===== src/rtl/riscv_pkg.sv =====
// -----------------------------------------------------------------------------
// riscv_pkg
//   Shared encodings and sizing constants for the RV32M execute-side units.
//   Contents:
//     RV_XLEN      default datapath width
//     MUL_CNT_W    width of the multiplier bit counter ($clog2 of the width)
//     mulctl_e     multiplier operation select (MUL/MULH/MULHSU/MULHU)
//     mul_state_e  multiplier sequencer states (IDLE/BUSY/FIN)
//     a_is_signed / b_is_signed  operand signedness for a given mulctl
// -----------------------------------------------------------------------------
package riscv_pkg;

  localparam int unsigned RV_XLEN   = 32;
  localparam int unsigned MUL_CNT_W = $clog2(RV_XLEN);

  typedef enum logic [1:0] {
    MULCTL_MUL    = 2'b00,
    MULCTL_MULH   = 2'b01,
    MULCTL_MULHSU = 2'b10,
    MULCTL_MULHU  = 2'b11
  } mulctl_e;

  typedef enum logic [1:0] {
    MST_IDLE = 2'd0,
    MST_BUSY = 2'd1,
    MST_FIN  = 2'd2
  } mul_state_e;

  // rs1 is signed for everything except MULHU.
  function automatic logic a_is_signed(input mulctl_e ctl);
    return (ctl != MULCTL_MULHU);
  endfunction

  // rs2 is signed only for MUL and MULH.
  function automatic logic b_is_signed(input mulctl_e ctl);
    return (ctl == MULCTL_MUL) || (ctl == MULCTL_MULH);
  endfunction

endpackage


===== src/rtl/mul_unit.sv =====
// -----------------------------------------------------------------------------
// mul_unit
//   Iterative RV32M multiplier sitting next to the ALU in the datapath.
//   A request (mulstart + mulctl + operands) is captured in IDLE or FIN; the
//   operand magnitudes are multiplied with a one-bit-per-cycle shift-add loop
//   into a 2*XLEN accumulator, the sign is applied at the end and the low or
//   high half is returned in a register together with a one-cycle exdone.
//
//   Ports:
//     clk       in   1     clock, rising edge
//     rst_n     in   1     asynchronous active-low reset
//     mulstart  in   1     request, only looked at in IDLE or FIN
//     mulctl    in   2     00 MUL, 01 MULH, 10 MULHSU, 11 MULHU
//     rs1_val   in   XLEN  multiplicand
//     rs2_val   in   XLEN  multiplier
//     result    out  XLEN  selected product half, held until the next FIN
//     exdone    out  1     one-cycle pulse, result valid in the same cycle
//     busy      out  1     high while in BUSY or FIN
//
//   Build option:
//     MUL_EARLY_OUT_EN  when defined, BUSY exits as soon as no set multiplier
//                       bits remain, so latency is 2 + index of the highest
//                       set bit of |b| (2 for b == 0). Results are unchanged.
//                       When undefined, latency is always XLEN+1 cycles.
// -----------------------------------------------------------------------------
module mul_unit
  import riscv_pkg::*;
#(
  parameter int unsigned XLEN = RV_XLEN
) (
  input  logic            clk,
  input  logic            rst_n,
  input  logic            mulstart,
  input  logic [1:0]      mulctl,
  input  logic [XLEN-1:0] rs1_val,
  input  logic [XLEN-1:0] rs2_val,
  output logic [XLEN-1:0] result,
  output logic            exdone,
  output logic            busy
);

  localparam int unsigned CNT_W = (XLEN == RV_XLEN) ? MUL_CNT_W : $clog2(XLEN);
  localparam int unsigned AW    = 2 * XLEN;
  localparam logic [CNT_W-1:0] LAST_CNT = CNT_W'(XLEN - 1);

  // Returns {sign, magnitude}. The magnitude of the most negative value wraps
  // back to itself, which is exactly 2^(XLEN-1) read as unsigned.
  function automatic logic [XLEN:0] sign_mag(input logic [XLEN-1:0] v,
                                             input logic            treat_signed);
    logic neg;
    neg = treat_signed & v[XLEN-1];
    return {neg, (neg ? (~v) + XLEN'(1) : v)};
  endfunction

  mul_state_e       state_reg, state_next;
  mulctl_e          ctl_reg, ctl_next;
  logic [XLEN-1:0]  mag_a_reg, mag_a_next;
  logic [XLEN-1:0]  mag_b_reg, mag_b_next;
  logic             neg_reg, neg_next;
  logic [CNT_W-1:0] count_reg, count_next;
  logic [AW-1:0]    acc_reg, acc_next;
  logic [XLEN-1:0]  result_reg, result_next;
  logic             exdone_reg, exdone_next;

  logic [XLEN:0]    sm_a, sm_b;
  logic [XLEN-1:0]  mag_b_shift;
  logic [AW-1:0]    acc_add;
  logic [AW-1:0]    product;
  logic             last_bit;
  logic             take_req;
  mulctl_e          req_ctl;

  // ---------------------------------------------------------------------------
  // State and datapath registers
  // ---------------------------------------------------------------------------
  always_ff @(posedge clk or negedge rst_n) begin
    if (!rst_n) begin
      state_reg  <= MST_IDLE;
      ctl_reg    <= MULCTL_MUL;
      mag_a_reg  <= '0;
      mag_b_reg  <= '0;
      neg_reg    <= 1'b0;
      count_reg  <= '0;
      acc_reg    <= '0;
      result_reg <= '0;
      exdone_reg <= 1'b0;
    end else begin
      state_reg  <= state_next;
      ctl_reg    <= ctl_next;
      mag_a_reg  <= mag_a_next;
      mag_b_reg  <= mag_b_next;
      neg_reg    <= neg_next;
      count_reg  <= count_next;
      acc_reg    <= acc_next;
      result_reg <= result_next;
      exdone_reg <= exdone_next;
    end
  end

  // ---------------------------------------------------------------------------
  // Next-state and datapath logic
  // ---------------------------------------------------------------------------
  always_comb begin
    state_next  = state_reg;
    ctl_next    = ctl_reg;
    mag_a_next  = mag_a_reg;
    mag_b_next  = mag_b_reg;
    neg_next    = neg_reg;
    count_next  = count_reg;
    acc_next    = acc_reg;
    result_next = result_reg;
    exdone_next = 1'b0;
    take_req    = 1'b0;

    req_ctl     = mulctl_e'(mulctl);
    sm_a        = sign_mag(rs1_val, a_is_signed(req_ctl));
    sm_b        = sign_mag(rs2_val, b_is_signed(req_ctl));

    mag_b_shift = mag_b_reg >> 1;
    acc_add     = AW'(mag_a_reg) << count_reg;
    // Two's-complement negate of the full-width accumulator (modulo 2^AW).
    product     = neg_reg ? (~acc_reg) + AW'(1) : acc_reg;

`ifdef MUL_EARLY_OUT_EN
    // Leave as soon as the bit being consumed now is the last set one.
    last_bit = (count_reg == LAST_CNT) || (mag_b_shift == '0);
`else
    last_bit = (count_reg == LAST_CNT);
`endif

    unique case (state_reg)
      MST_IDLE: begin
        take_req = mulstart;
      end

      MST_BUSY: begin
        if (mag_b_reg[0]) begin
          acc_next = acc_reg + acc_add;
        end
        mag_b_next = mag_b_shift;
        count_next = count_reg + CNT_W'(1);
        if (last_bit) begin
          state_next = MST_FIN;
        end
      end

      MST_FIN: begin
        exdone_next = 1'b1;
        result_next = (ctl_reg == MULCTL_MUL) ? product[XLEN-1:0]
                                              : product[AW-1:XLEN];
        state_next  = MST_IDLE;
        // Back-to-back: a request seen here starts the next multiply directly.
        take_req    = mulstart;
      end

      default: begin
        state_next = MST_IDLE;
      end
    endcase

    if (take_req) begin
      state_next = MST_BUSY;
      ctl_next   = req_ctl;
      mag_a_next = sm_a[XLEN-1:0];
      mag_b_next = sm_b[XLEN-1:0];
      neg_next   = sm_a[XLEN] ^ sm_b[XLEN];
      count_next = '0;
      acc_next   = '0;
    end
  end

  assign result = result_reg;
  assign exdone = exdone_reg;
  assign busy   = (state_reg == MST_BUSY) || (state_reg == MST_FIN);

endmodule


===== config.mk =====
export PLATFORM = asap7
export DESIGN_NAME = mul_unit
export DESIGN_NICKNAME = d
export VERILOG_FILES = /design/src/rtl/riscv_pkg.sv /design/src/rtl/mul_unit.sv
export SDC_FILE = /design/constraint.sdc
export NUM_CORES = 1
export LEC_CHECK = 0
export CORE_ASPECT_RATIO = 1.25
export CORE_MARGIN = 1
export CORE_UTILIZATION = 65
export CORNER = WC
export CTS_CLUSTER_DIAMETER = 50
export CTS_CLUSTER_SIZE = 25
export DETAILED_ROUTE_END_ITERATION = 10
export DONT_BUFFER_PORTS = 1
export GPL_TIMING_DRIVEN = 0
export HOLD_SLACK_MARGIN = 3.0
export MAX_ROUTING_LAYER = M5
export PLACE_DENSITY = 0.84
export SYNTH_ARGS = -nofsm -noshare
export SYNTH_HDL_FRONTEND = slang
export SYNTH_SLANG_ARGS = --single-unit

===== constraint.sdc =====
# times in ps, capacitances in fF
create_clock -name clk -period 1130 [get_ports clk]
set_input_delay 56.5 -clock clk [delete_from_list [all_inputs] [get_ports clk]]
set_output_delay 56.5 -clock clk [all_outputs]
set_load 5 [all_outputs]

# == After elaboration in Yosys (flattened, before gate mapping) ==
# Cells that the tools add are included.
# classes
n_shift,1
n_mux,16
add_sub_neg,5
n_reduce_logical,10
bitwise,6
n_eq_ne,7
# op_table
operator,n
$mux 64,4
$mux 32,5
$add 32x1->32 const B,2
$add 64x1->64 const B,1
$add 64x64->64,1
$not 32->32,2
$not 64->64,1
$shl 32x5->64,1
$mux 5,2
$logic_not 2->1,3
$add 5x1->5 const B,1
$eq 5x5->1 const B,1
$eq 2x1->1 const B,2
$mux 2,2
$ne 2x2->1 const B,2
$pmux 2 s2,1
$reduce_and 2->1,2
$reduce_bool 2->1,2
$ne 3x3->1 const B,1
$and 1x1->1,2
$eq 2x2->1 const B,1
$logic_or 1x1->1,2
$mux 1,2
$reduce_or 2->1,1
$xor 1x1->1,1
# totals
register_bits,171
output_inout_bits,34
inputBits,69
elab_cells,54

# == Longest topological paths before layout ==
# Gate-level depths: netlist (run 1).
# logic_depth
depth_word,5
mapped_depth,19
ltp_nobuf,14

# == Least setup slack after synthesis (run 1) ==
# No wires, ideal clock.
# synth_path
path_kind,input to register
start,in rs1_val[4]
end,reg mag_a_reg[30]
arrival_time_ps,925.4
required_time_ps,1095.9
path_slack_ps,170.5
cell_stages,14
path_buffers,0
setup_ps,34.1
path_cell_list,OR5x2 > OR4x2 > OR3x1 > OR5x2 > OR3x1 > OR3x1 > OR3x1 > OR5x2 > OR3x1 > OR3x1 > OR3x1 > AND3x1 > OAI21x1 > OA21x2
# synth_between
elab_chain_len,3
# synth_rtl
element,line_no,source
from (decl),mul_unit.sv:35,"input logic [XLEN-1:0] rs1_val,"
$not 32->32,mul_unit.sv:52,"return {neg, (neg ? (~v) + XLEN'(1) : v)};"
$add 32x1->32,mul_unit.sv:52,
$mux 32,mul_unit.sv:52,
to (signal assigned),mul_unit.sv:90,mag_a_reg <= mag_a_next;
to (decl),mul_unit.sv:57,"logic [XLEN-1:0] mag_a_reg, mag_a_next;"
# No other way between the ends.
# A chain may end at the register's enable or synchronous reset.

# == Worst setup path in the final report (run 1) ==
# layout_path
start,reg count_reg[1]
end,reg acc_reg[60]
# layout_between
elab_chain_len,5
# layout_rtl
element,line_no,source
from (decl),mul_unit.sv:60,"logic [CNT_W-1:0] count_reg, count_next;"
from (signal assigned),mul_unit.sv:93,count_reg <= count_next;
$shl 32x5->64,mul_unit.sv:120,acc_add = AW'(mag_a_reg) << count_reg;
$add 64x64->64,mul_unit.sv:138,acc_next = acc_reg + acc_add;
$mux 64,mul_unit.sv:137,if (mag_b_reg[0]) begin
$mux 64,mul_unit.sv:131,unique case (state_reg)
$mux 64,mul_unit.sv:161,if (take_req) begin
to (signal assigned),mul_unit.sv:94,acc_reg <= acc_next;
to (decl),mul_unit.sv:61,"logic [AW-1:0] acc_reg, acc_next;"
# No other way between the ends. The select of a mux whose other input is x is not followed.

==> out/results.md, run 1 <==
| Metric | Value | Unit |
| --- | --- | --- |
| Outcome | complete, no violations | - |
| Clock tree from TritonCTS | built | - |
| Number of vias after detailed routing | 26900 | - |
| Cell with the largest stage delay on the worst path | DFFASRHQNx1_ASAP7_75t_R | - |
| Max transition margin | 0.545 | - |
| Unrepaired setup endpoints after global routing | false | - |
| Hold Crit Start | rs1_val[17] | - |
| Maximum clock frequency | 900 | MHz |
| Final Cycle Share | 0.984 | - |
| Data arrival time of the worst path | 1198 | ps |
| Longest individual stage delay on the worst path | 95 | ps |
| Number of detailed-route iterations in the first pass | 5 | - |
| Number of buffers created by CTS | 17 | - |
| Total setup violations reported at the end of the flow | 0 | - |
| Count of buffers added by post-CTS timing repair for setup | 0 | - |
| CTS root buf | BUFx8_ASAP7_75t_R | - |
| Cell area after layout | 333 | µm² |
| CP dominant cell by count | BUFx2_ASAP7_75t_R | - |
| Core Box Area | 457 | µm² |
| Chip Height | 26.1 | µm |
| Sequential share of the synthesized area | 0.215 | - |
| Drt total wl | 9.04 | mm |
| Peak fanout along the critical path | 10 | - |
| Antenna diode instance count | 0 | - |
| End of the worst register-to-register path | acc_reg[60] | - |
| Number of vias per cell after detailed routing | 9.09 | - |
| First-pass GRT wire length | 13.2 | mm |
| Depth of the most critical reg-to-reg path | 19 | - |
| Average wire per standard cell | 3.05 | µm |
| Number of distinct library cell variants in the gate-level netlist after synthesis | 47 | - |
| Clk sink count | 171 | - |
| Startpoint of the lowest-slack register-to-register path | count_reg[1] | - |
| FF+latch count, synth | 171 | - |
| Overall routing resource usage | 0.249 | - |
| Top post-synthesis cells by area | DFFASRHQNx1_ASAP7_75t_R, XNOR2x2_ASAP7_75t_R, AO21x1_ASAP7_75t_R | - |
| Worst hold path depth | 3 | - |
| Area fraction of the dominant cell type after synthesis | 0.215 | - |
| H-tree lvl count | 4 | - |
| Final max-slew violation count | 0 | - |
| Fraction of registers with async set/reset | 1.00 | - |
| Slew at the pin closest to its max-slew limit | 146 | ps |
| Dominant register cell in the synthesized netlist | DFFASRHQNx1_ASAP7_75t_R | - |
| Setup Skew | 11.0 | ps |
| Largest net degree at the start of global routing | 172 | - |
| Number of fillers in the final layout | 2196 | - |
| Req. time, crit path | 1216 | ps |
| Die Width | 21.3 | µm |
| Shortest clock period the worst path allows after layout | 1112 | ps |
| Synth Cell Area | 302 | µm² |
| Relative area change from synthesis to final layout | 10.2 | % |
| DR DRC count | 0 | - |
| Residual overflow from global routing | 0 | - |
| Die Outline Area | 556 | µm² |
| DR iter-0 viols | 844 | - |
| Number of flip-flops under the largest register name | 64 | - |
| # Max-Cap Violations | 0 | - |
| Hold Crit Endpoint | mag_a_reg[17] | - |
| Final hold violation count | 0 | - |
| Clk pin slew, worst setup/hold paths | 23 | ps |
| Setup CP Type | reg2reg | - |
| Post-detailed-placement half-perimeter wirelength | 7.22 | mm |
| Reg-to-reg slack, setup | 18 | ps |
| Critical path cell sequence | BUFx2 > BUFx2 > BUFx2 > BUFx2 > AND3x1 > AO21x1 > OA21x2 > AND5x1 > AND3x1 > AND3x1 > AND3x1 > AO21x1 > AO221x1 > AO21x1 > XNOR2x2 > AO221x1 > BUFx2 > OAI21x1 > BUFx2 | - |
| Top-Level Pins | 103 | - |
| Fraction of final layout cells with drive strength greater than 1 | 0.413 | - |
| Area leader, netlist | DFFASRHQNx1_ASAP7_75t_R | - |
| Post-route ant nets | 0 | - |
| Via count of the first global-routing pass | 23600 | - |
| Routability cong. | 0.998 | - |
| Starting utilization of the core area | 0.661 | - |
| Maximum buffer depth of the clock tree | 2 | - |
| Classification of the worst-slack hold path | in2reg | - |
| Number of warning messages in the yosys log | 1 | - |
| Clock latency on the worst-skew pair | 121 | ps |
| IO buf count | 0 | - |
| Standard-cell row count | 88 | - |
| Total cell area at the placement stage | 315 | µm² |
| Final Hold Slack | 5.74 | ps |
| Setup_tns | 0 | ps |
| Core Util, Final | 0.729 | - |
| Average footprint of a synthesized cell | 0.123 | µm² |
| Number of nets in the final layout | 2845 | - |
| Number of cells produced by synthesis | 2462 | - |
| Nature of the critical path startpoint | register | - |
| Setup crit end kind | register | - |
## layout by cell type (no fill, tap or decap), drive strengths merged, types with 22 or more instances in the layout
cell type and instances:
AND2 160, AND3 164, AND4 52, AND5 26
AO21 262, AO22 36, AO221 40, AO32 22
AOI21 49, BUF 304, DFFASRHQN 171, INV 169
MAJ 35, NAND2 183, NOR2 45, OA21 165
OA211 119, OAI21 68, OR2 58, OR3 96
OR4 22, TIEHI 171, XNOR2 165, XOR2 58
## what timing repair did
action,CTS,global route
setup endpoints to repair,0,2
hold endpoints to repair,239,38
hold buffers,118,5
## critical path, delay by kind of cell (launching register included)
family          cells  cell delay (ps)
compound gates      7              303
xor+xnor            1               59
buf+inv             6              319
flops               1               95
simple gates        5              291
## metal layers
metal,track usage,up-vias,wire [µm]
M5,0.0759,0,604
M2,0.373,14200,2440
M6,-,0,0
M4,0.0513,456,1350
M1,-,9437,-
M7,-,-,0
M3,0.428,2808,4640
## cell type report
class	instances	area, µm²	share of cell area
buffer	160	12.0	0.0361
inverter	161	7.06	0.0212
tap	176	5.13	0.0154
timing repair buffer	125	9.94	0.0299
tie	171	7.48	0.0225
clock buffer	19	5.69	0.0171
multi-input combinational	1969	218	0.655
sequential	171	64.8	0.195
clock inverter	13	2.70	0.00810
## stage by stage
step,instances,worst slack [ps]
after floorplan,2632,171
after global placement,2808,43.0
after detailed placement,2808,34.6
after CTS,2958,14.3
after global routing,2965,13.5
final,2965,18.5
## logic make-up (layout without fill, tap and decap cells)
kind of cell / count (synthesis) / in the layout / synth area share
fa+ha+maj: 35 / 35 / 0.0152
other cells: 1 / 171 / 0.000145
xor+xnor: 223 / 223 / 0.118
simple gates: 841 / 841 / 0.257
buf+inv: 321 / 478 / 0.0631
flops: 171 / 171 / 0.215
compound gates: 870 / 870 / 0.332
## worst max path at each step
| stage | endpoint | from | cells past startpoint | slack, ps |
|---|---|---|---|---|
| final | acc_reg[60] | count_reg[1] | 19 | 18 |
| after global routing | acc_reg[60] | count_reg[1] | 19 | 13 |
| after CTS | acc_reg[60] | count_reg[1] | 18 | 14 |
| after detailed placement | acc_reg[62] | count_reg[1] | 17 | 35 |
| after global placement | acc_reg[62] | count_reg[1] | 17 | 43 |
| after floorplan | mag_a_reg[30] | rs1_val[4] | 14 | 171 |
## cell usage after synthesis, drive strengths merged, types with 68 or more instances
master / count
DFFASRHQN: 171
OR3: 96
AO21: 262
AND3: 164
INV: 161
BUF: 160
XNOR2: 165
OAI21: 68
AND2: 160
NAND2: 183
OA211: 119
OA21: 165
Power of run 1 is left out: the tool's default activity adds up to more than one toggle a clock period on the data nets, which glitch-free logic cannot reach.
==> run 2: changes to the inputs <==
--- a/config.mk
+++ b/config.mk
@@ -7,7 +7,7 @@
 export LEC_CHECK = 0
 export CORE_ASPECT_RATIO = 1.25
 export CORE_MARGIN = 1
-export CORE_UTILIZATION = 65
+export CORE_UTILIZATION = 59
 export CORNER = WC
 export CTS_CLUSTER_DIAMETER = 50
 export CTS_CLUSTER_SIZE = 25
@@ -16,7 +16,7 @@
 export GPL_TIMING_DRIVEN = 0
 export HOLD_SLACK_MARGIN = 3.0
 export MAX_ROUTING_LAYER = M5
-export PLACE_DENSITY = 0.84
+export PLACE_DENSITY = 0.8
 export SYNTH_ARGS = -nofsm -noshare
 export SYNTH_HDL_FRONTEND = slang
 export SYNTH_SLANG_ARGS = --single-unit
==> constraint.sdc (replaced) <==
# times in ps, capacitances in fF
create_clock -name clk -period 920 [get_ports clk]
set_input_delay 184 -clock clk [delete_from_list [all_inputs] [get_ports clk]]
set_output_delay 184 -clock clk [all_outputs]
set_load 5 [all_outputs]
==> out/results.md, run 2 (synthesized netlist as in run 1, its figures left out) <==
| Metric | Value | Unit |
| --- | --- | --- |
| Setup CP Type | reg2reg | - |
| Largest net degree at the start of global routing | 172 | - |
| Via count of the first global-routing pass | 23000 | - |
| Classification of the worst-slack hold path | in2async | - |
| Outcome | finished with violations | - |
| Startpoint of the lowest-slack register-to-register path | count_reg[0] | - |
| Total setup violations reported at the end of the flow | 16 | - |
| GR Util M4 | 0.0370 | - |
| Clk sink count | 171 | - |
| Total cell area at the placement stage | 315 | µm² |
| Data arrival time of the worst path | 1067 | ps |
| Clock tree from TritonCTS | built | - |
| Register area | 64.8 | µm² |
| Die Width | 22.2 | µm |
| DR DRC count | 0 | - |
| Busiest grt layer | M3 | - |
| # Max-Cap Violations | 0 | - |
| Number of vias per cell after detailed routing | 9.09 | - |
| Global routing M3 resource utilization | 0.384 | - |
| Nature of the critical path startpoint | register | - |
| Number of vias after detailed routing | 26600 | - |
| IO buf count | 0 | - |
| CTS root buf | BUFx8_ASAP7_75t_R | - |
| Drt total wl | 8.92 | mm |
| Unrepaired setup endpoints after global routing | true | - |
| Max transition margin | 0.433 | - |
| Final hold violation count | 0 | - |
| Top-Level Pins | 103 | - |
| End of the worst register-to-register path | acc_reg[62] | - |
| First-pass GRT wire length | 13.0 | mm |
| Setup ws final | -39.5 | ps |
| Average wire per standard cell | 3.05 | µm |
| Req. time, crit path | 1028 | ps |
| Fraction of final layout cells with drive strength greater than 1 | 0.414 | - |
| GRT M2 Usage | 0.341 | - |
| Multi-input logic area | 220 | µm² |
| Residual overflow from global routing | 0 | - |
| Shortest clock period the worst path allows after layout | 959 | ps |
| Core Box Area | 507 | µm² |
| Standard-cell row count | 93 | - |
| Final max-slew violation count | 0 | - |
| Overall routing resource usage | 0.223 | - |
| Starting utilization of the core area | 0.596 | - |
| Maximum clock frequency | 1040 | MHz |
| Number of fillers in the final layout | 2598 | - |
| Commonest non-fill, non-tap cell in the layout | AO21x1_ASAP7_75t_R | - |
| Peak fanout along the critical path | 5 | - |
| Number of buffers created by CTS | 17 | - |
| Routability cong. | 0.822 | - |
| M3 Routed Length | 4.57 | mm |
| Routed M2 length | 2.53 | mm |
| Slew at the pin closest to its max-slew limit | 181 | ps |
| DR iter-0 viols | 757 | - |
| Chip Height | 27.3 | µm |
| Depth of the most critical reg-to-reg path | 16 | - |
| Clk pin slew, worst setup/hold paths | 23 | ps |
| Die Outline Area | 607 | µm² |
| Number of detailed-route iterations in the first pass | 4 | - |
| Failing checks | negative setup slack | - |
| Reg-to-reg slack, setup | -39 | ps |
| Number of flip-flops under the largest register name | 64 | - |
| Most frequent cells in the layout | AO21x1_ASAP7_75t_R, NAND2x1_ASAP7_75t_R, BUFx2_ASAP7_75t_R, DFFASRHQNx1_ASAP7_75t_R, TIEHIx1_ASAP7_75t_R | - |
| Cell area after layout | 334 | µm² |
| H-tree lvl count | 4 | - |
| Relative area change from synthesis to final layout | 10.5 | % |
| Clock latency on the worst-skew pair | 121 | ps |
| Antenna diode instance count | 0 | - |
| Setup_tns | -242 | ps |
| Setup crit end kind | register | - |
| Setup Skew | 10.8 | ps |
| Post-detailed-placement half-perimeter wirelength | 7.30 | mm |
| Number of nets in the final layout | 2796 | - |
| Final Cycle Share | 1.04 | - |
| Pre-CTS setup slack | -162 | ps |
| Maximum buffer depth of the clock tree | 2 | - |
| Post-route ant nets | 0 | - |
| Total length of routed M4 wires | 1.23 | mm |
-- run 2: changes by cell type in the layout (fill, tap and decap cells not counted), sizes merged --
cell     previous run  this run
INV               169       168
CKINVDC             5         9
BUF               304       252
-- run 2: worst max path at each step --
| stage | from | to | slack [ps] |
|---|---|---|---|
| finish | count_reg[0] | acc_reg[62] | -39 |
| global route | count_reg[1] | acc_reg[62] | -44 |
| CTS | count_reg[1] | acc_reg[62] | -20 |
| detailed placement | rs1_val[4] | mag_a_reg[30] | -162 |
| global placement | rs1_val[4] | mag_a_reg[31] | -153 |
| floorplan | rs1_val[4] | mag_a_reg[31] | -125 |
-- run 2: timing repair --
item / CTS / global route
cloned: 2 / 0
endpoints found under the setup margin: 48 / 27
pin swaps: 26 / 23
resized for setup: 89 / 18
hold buffers: 0 / 0
setup buffers: 39 / 35
-- run 2: metrics by stage --
| step | std cells | hold WS (ps) | util |
|---|---|---|---|
| 2_1_floorplan | 2632 | 79.0 | - |
| 3_3_place_gp | 2818 | 82.8 | 0.621 |
| 3_5_place_dp | 2818 | 83.2 | 0.621 |
| 4_1_cts | 2891 | 34.2 | 0.651 |
| 5_1_grt | 2926 | 31.9 | 0.658 |
| 6_report | 2926 | 36.6 | 0.658 |
-- run 2: critical path, cell delays in order, from the launching register on --
cell and delay [ps]:
DFFASRHQNx1_ASAP7_75t_R 116, BUFx3_ASAP7_75t_R 49, AND2x2_ASAP7_75t_R 42, OA211x2_ASAP7_75t_R 62, AO221x1_ASAP7_75t_R 59, OR4x1_ASAP7_75t_R 60, OA211x2_ASAP7_75t_R 63, AND3x4_ASAP7_75t_R 45
AND2x2_ASAP7_75t_R 32, OA211x2_ASAP7_75t_R 56, OR3x1_ASAP7_75t_R 69, AO33x2_ASAP7_75t_R 81, OA21x2_ASAP7_75t_R 44, AO221x1_ASAP7_75t_R 52, OR2x2_ASAP7_75t_R 38, AO32x1_ASAP7_75t_R 44
BUFx2_ASAP7_75t_R 31
-- run 2: area by class of cell --
| type | instances | share of cell area |
|---|---|---|
| tie | 171 | 0.0224 |
| clock inverter | 15 | 0.0126 |
| buffer | 160 | 0.0403 |
| inverter | 161 | 0.0215 |
| timing repair buffer | 75 | 0.0178 |
| tap | 186 | 0.0163 |
| sequential | 171 | 0.194 |
| clock buffer | 17 | 0.0159 |
| multi-input combinational | 1969 | 0.659 |
| timing repair inverter | 1 | 0.000131 |
-- run 2: layer usage --
metal,vias up,share of wire
M5,0,0.065
M4,413,0.14
M1,9338,-
M7,-,0
M3,2636,0.51
M2,14200,0.28
M6,0,0
Power of run 2 is left out for the same reason.
==> run 3: changes to the inputs <==
--- a/config.mk
+++ b/config.mk
@@ -17,6 +17,7 @@
 export HOLD_SLACK_MARGIN = 3.0
 export MAX_ROUTING_LAYER = M5
 export PLACE_DENSITY = 0.8
+export SETUP_SLACK_MARGIN = 30.0
 export SYNTH_ARGS = -nofsm -noshare
 export SYNTH_HDL_FRONTEND = slang
 export SYNTH_SLANG_ARGS = --single-unit
==> out/results.md, run 3 (synthesized netlist as in run 1, its figures left out) <==
| Metric | Value | Unit |
| --- | --- | --- |
| Slew at the pin closest to its max-slew limit | 193 | ps |
| Standard-cell row count | 93 | - |
| CP dominant cell by count | OR3x1_ASAP7_75t_R | - |
| Die Width | 22.2 | µm |
| Average wire per standard cell | 3.05 | µm |
| Startpoint of the lowest-slack register-to-register path | count_reg[1] | - |
| Number of buffers created by CTS | 17 | - |
| DR iter-0 viols | 777 | - |
| Cell area after layout | 334 | µm² |
| IO buf count | 0 | - |
| Number of buffers and inverters on the critical path | 4 | - |
| Overall routing resource usage | 0.225 | - |
| Req. time, crit path | 1029 | ps |
| Reg-to-reg slack, setup | -22 | ps |
| Core Box Area | 507 | µm² |
| Routability cong. | 0.857 | - |
| Nature of the critical path startpoint | register | - |
| Final Cycle Share | 1.02 | - |
| H-tree lvl count | 4 | - |
| Clock latency on the worst-skew pair | 121 | ps |
| Number of vias per cell after detailed routing | 9.06 | - |
| Critical path cell sequence | BUFx6f > BUFx12f > BUFx3 > OA211x2 > OR3x1 > AO33x2 > OR2x2 > XNOR2x2 > AO31x2 > OR3x1 > OR3x1 > AO33x2 > OA21x2 > AO221x1 > OR2x2 > AO32x1 > BUFx2 | - |
| Maximum clock frequency | 1060 | MHz |
| Final hold violation count | 0 | - |
| Setup crit end kind | register | - |
| Die Outline Area | 607 | µm² |
| Setup ws final | -21.7 | ps |
| Number of flip-flops under the largest register name | 64 | - |
| Pre-CTS setup slack | -166 | ps |
| Outcome | finished with violations | - |
| First-pass GRT wire length | 13.1 | mm |
| Top delay family on crit path | compound AO/OA/AOI/OAI gates | - |
| Largest net degree at the start of global routing | 172 | - |
| Clock tree from TritonCTS | built | - |
| Total number of cells along the worst setup path | 17 | - |
| Total setup violations reported at the end of the flow | 14 | - |
| Final Instance Count excl. Fillers | 2938 | - |
| Peak fanout along the critical path | 10 | - |
| Placed Instances | 2818 | - |
| Commonest non-fill, non-tap cell in the layout | AO21x1_ASAP7_75t_R | - |
| Failing checks | negative setup slack | - |
| Residual overflow from global routing | 0 | - |
| Relative area change from synthesis to final layout | 10.7 | % |
| Total cell area at the placement stage | 315 | µm² |
| Cell with the largest stage delay on the worst path | DFFASRHQNx1_ASAP7_75t_R | - |
| Depth of the most critical reg-to-reg path | 17 | - |
| Most frequent cells in the layout | AO21x1_ASAP7_75t_R, BUFx2_ASAP7_75t_R, NAND2x1_ASAP7_75t_R | - |
| Clk pin slew, worst setup/hold paths | 22 | ps |
| Starting utilization of the core area | 0.596 | - |
| Setup_tns | -140 | ps |
| Unrepaired setup endpoints after global routing | true | - |
| Maximum buffer depth of the clock tree | 2 | - |
| Chip Height | 27.3 | µm |
| Hold_buf cts | 0 | - |
| Fraction of final layout cells with drive strength greater than 1 | 0.419 | - |
| Top-Level Pins | 103 | - |
| Worst setup startpoint | count_reg[1] | - |
| Classification of the worst-slack hold path | in2async | - |
| Shortest clock period the worst path allows after layout | 942 | ps |
| # Max-Cap Violations | 0 | - |
| Data arrival time of the worst path | 1050 | ps |
| Max transition margin | 0.398 | - |
| Drt total wl | 8.96 | mm |
| Number of detailed-route iterations in the first pass | 5 | - |
| Antenna diode instance count | 0 | - |
| Post-detailed-placement half-perimeter wirelength | 7.31 | mm |
| DR DRC count | 0 | - |
| Longest individual stage delay on the worst path | 94 | ps |
| Clk sink count | 171 | - |
| Number of fillers in the final layout | 2625 | - |
| Number of nets in the final layout | 2808 | - |
| Post-route ant nets | 0 | - |
| Final max-slew violation count | 0 | - |
| Setup CP Type | reg2reg | - |
| Via count of the first global-routing pass | 23200 | - |
| CTS root buf | BUFx8_ASAP7_75t_R | - |
| Setup Skew | 10.9 | ps |
| Number of vias after detailed routing | 26600 | - |
==> run 3: cell type report <==
class                      instances  area [µm²]  area share
clock buffer                      18        5.38      0.0161
buffer                           160        13.6      0.0406
tap                              186        5.42      0.0162
sequential                       171        64.8       0.194
tie                              171        7.48      0.0224
inverter                         161        7.16      0.0214
clock inverter                    14        3.35      0.0100
timing repair buffer              88        6.78      0.0203
multi-input combinational       1969         220       0.659
==> run 3: worst register-to-register path, stage delays in order (launching register included) <==
cell and delay [ps]:
DFFASRHQNx1_ASAP7_75t_R 94, BUFx6f_ASAP7_75t_R 42, BUFx12f_ASAP7_75t_R 39, BUFx3_ASAP7_75t_R 41
OA211x2_ASAP7_75t_R 55, OR3x1_ASAP7_75t_R 61, AO33x2_ASAP7_75t_R 77, OR2x2_ASAP7_75t_R 45
XNOR2x2_ASAP7_75t_R 51, AO31x2_ASAP7_75t_R 35, OR3x1_ASAP7_75t_R 41, OR3x1_ASAP7_75t_R 68
AO33x2_ASAP7_75t_R 80, OA21x2_ASAP7_75t_R 44, AO221x1_ASAP7_75t_R 50, OR2x2_ASAP7_75t_R 37
AO32x1_ASAP7_75t_R 42, BUFx2_ASAP7_75t_R 29
==> run 3: routing by layer <==
| metal | GRT usage | wire (µm) | vias up |
|---|---|---|---|
| M1 | - | - | 9362 |
| M2 | 0.350 | 2560 | 14300 |
| M3 | 0.387 | 4630 | 2548 |
| M4 | 0.0341 | 1210 | 430 |
| M5 | 0.0674 | 553 | 0 |
| M6 | - | 0 | 0 |
| M7 | - | 0 | - |
==> run 3: timing repair <==
item / in CTS / in global routing
gates resized for setup: 103 / 9
pin swaps: 44 / 23
endpoints found under the setup margin: 56 / 39
cloned: 3 / 0
setup buffers: 69 / 16
==> run 3: worst paths after layout <==
path,to
setup / recovery,acc_reg[62]
hold reg to reg,result[4]
max in group asynchronous,exdone
hold / removal,mag_a_reg[2]
min in group clk,ctl_reg[0]
setup reg to reg,acc_reg[62]
==> run 3: per-stage QoR <==
step | hold WS (ps) | utilization
detailed placement | 84.2 | 0.622
finish | 36.4 | 0.659
floorplan | 79.0 | -
global placement | 83.0 | 0.622
global route | 32.3 | 0.659
CTS | 33.8 | 0.656
Power of run 3 is left out for the same reason.
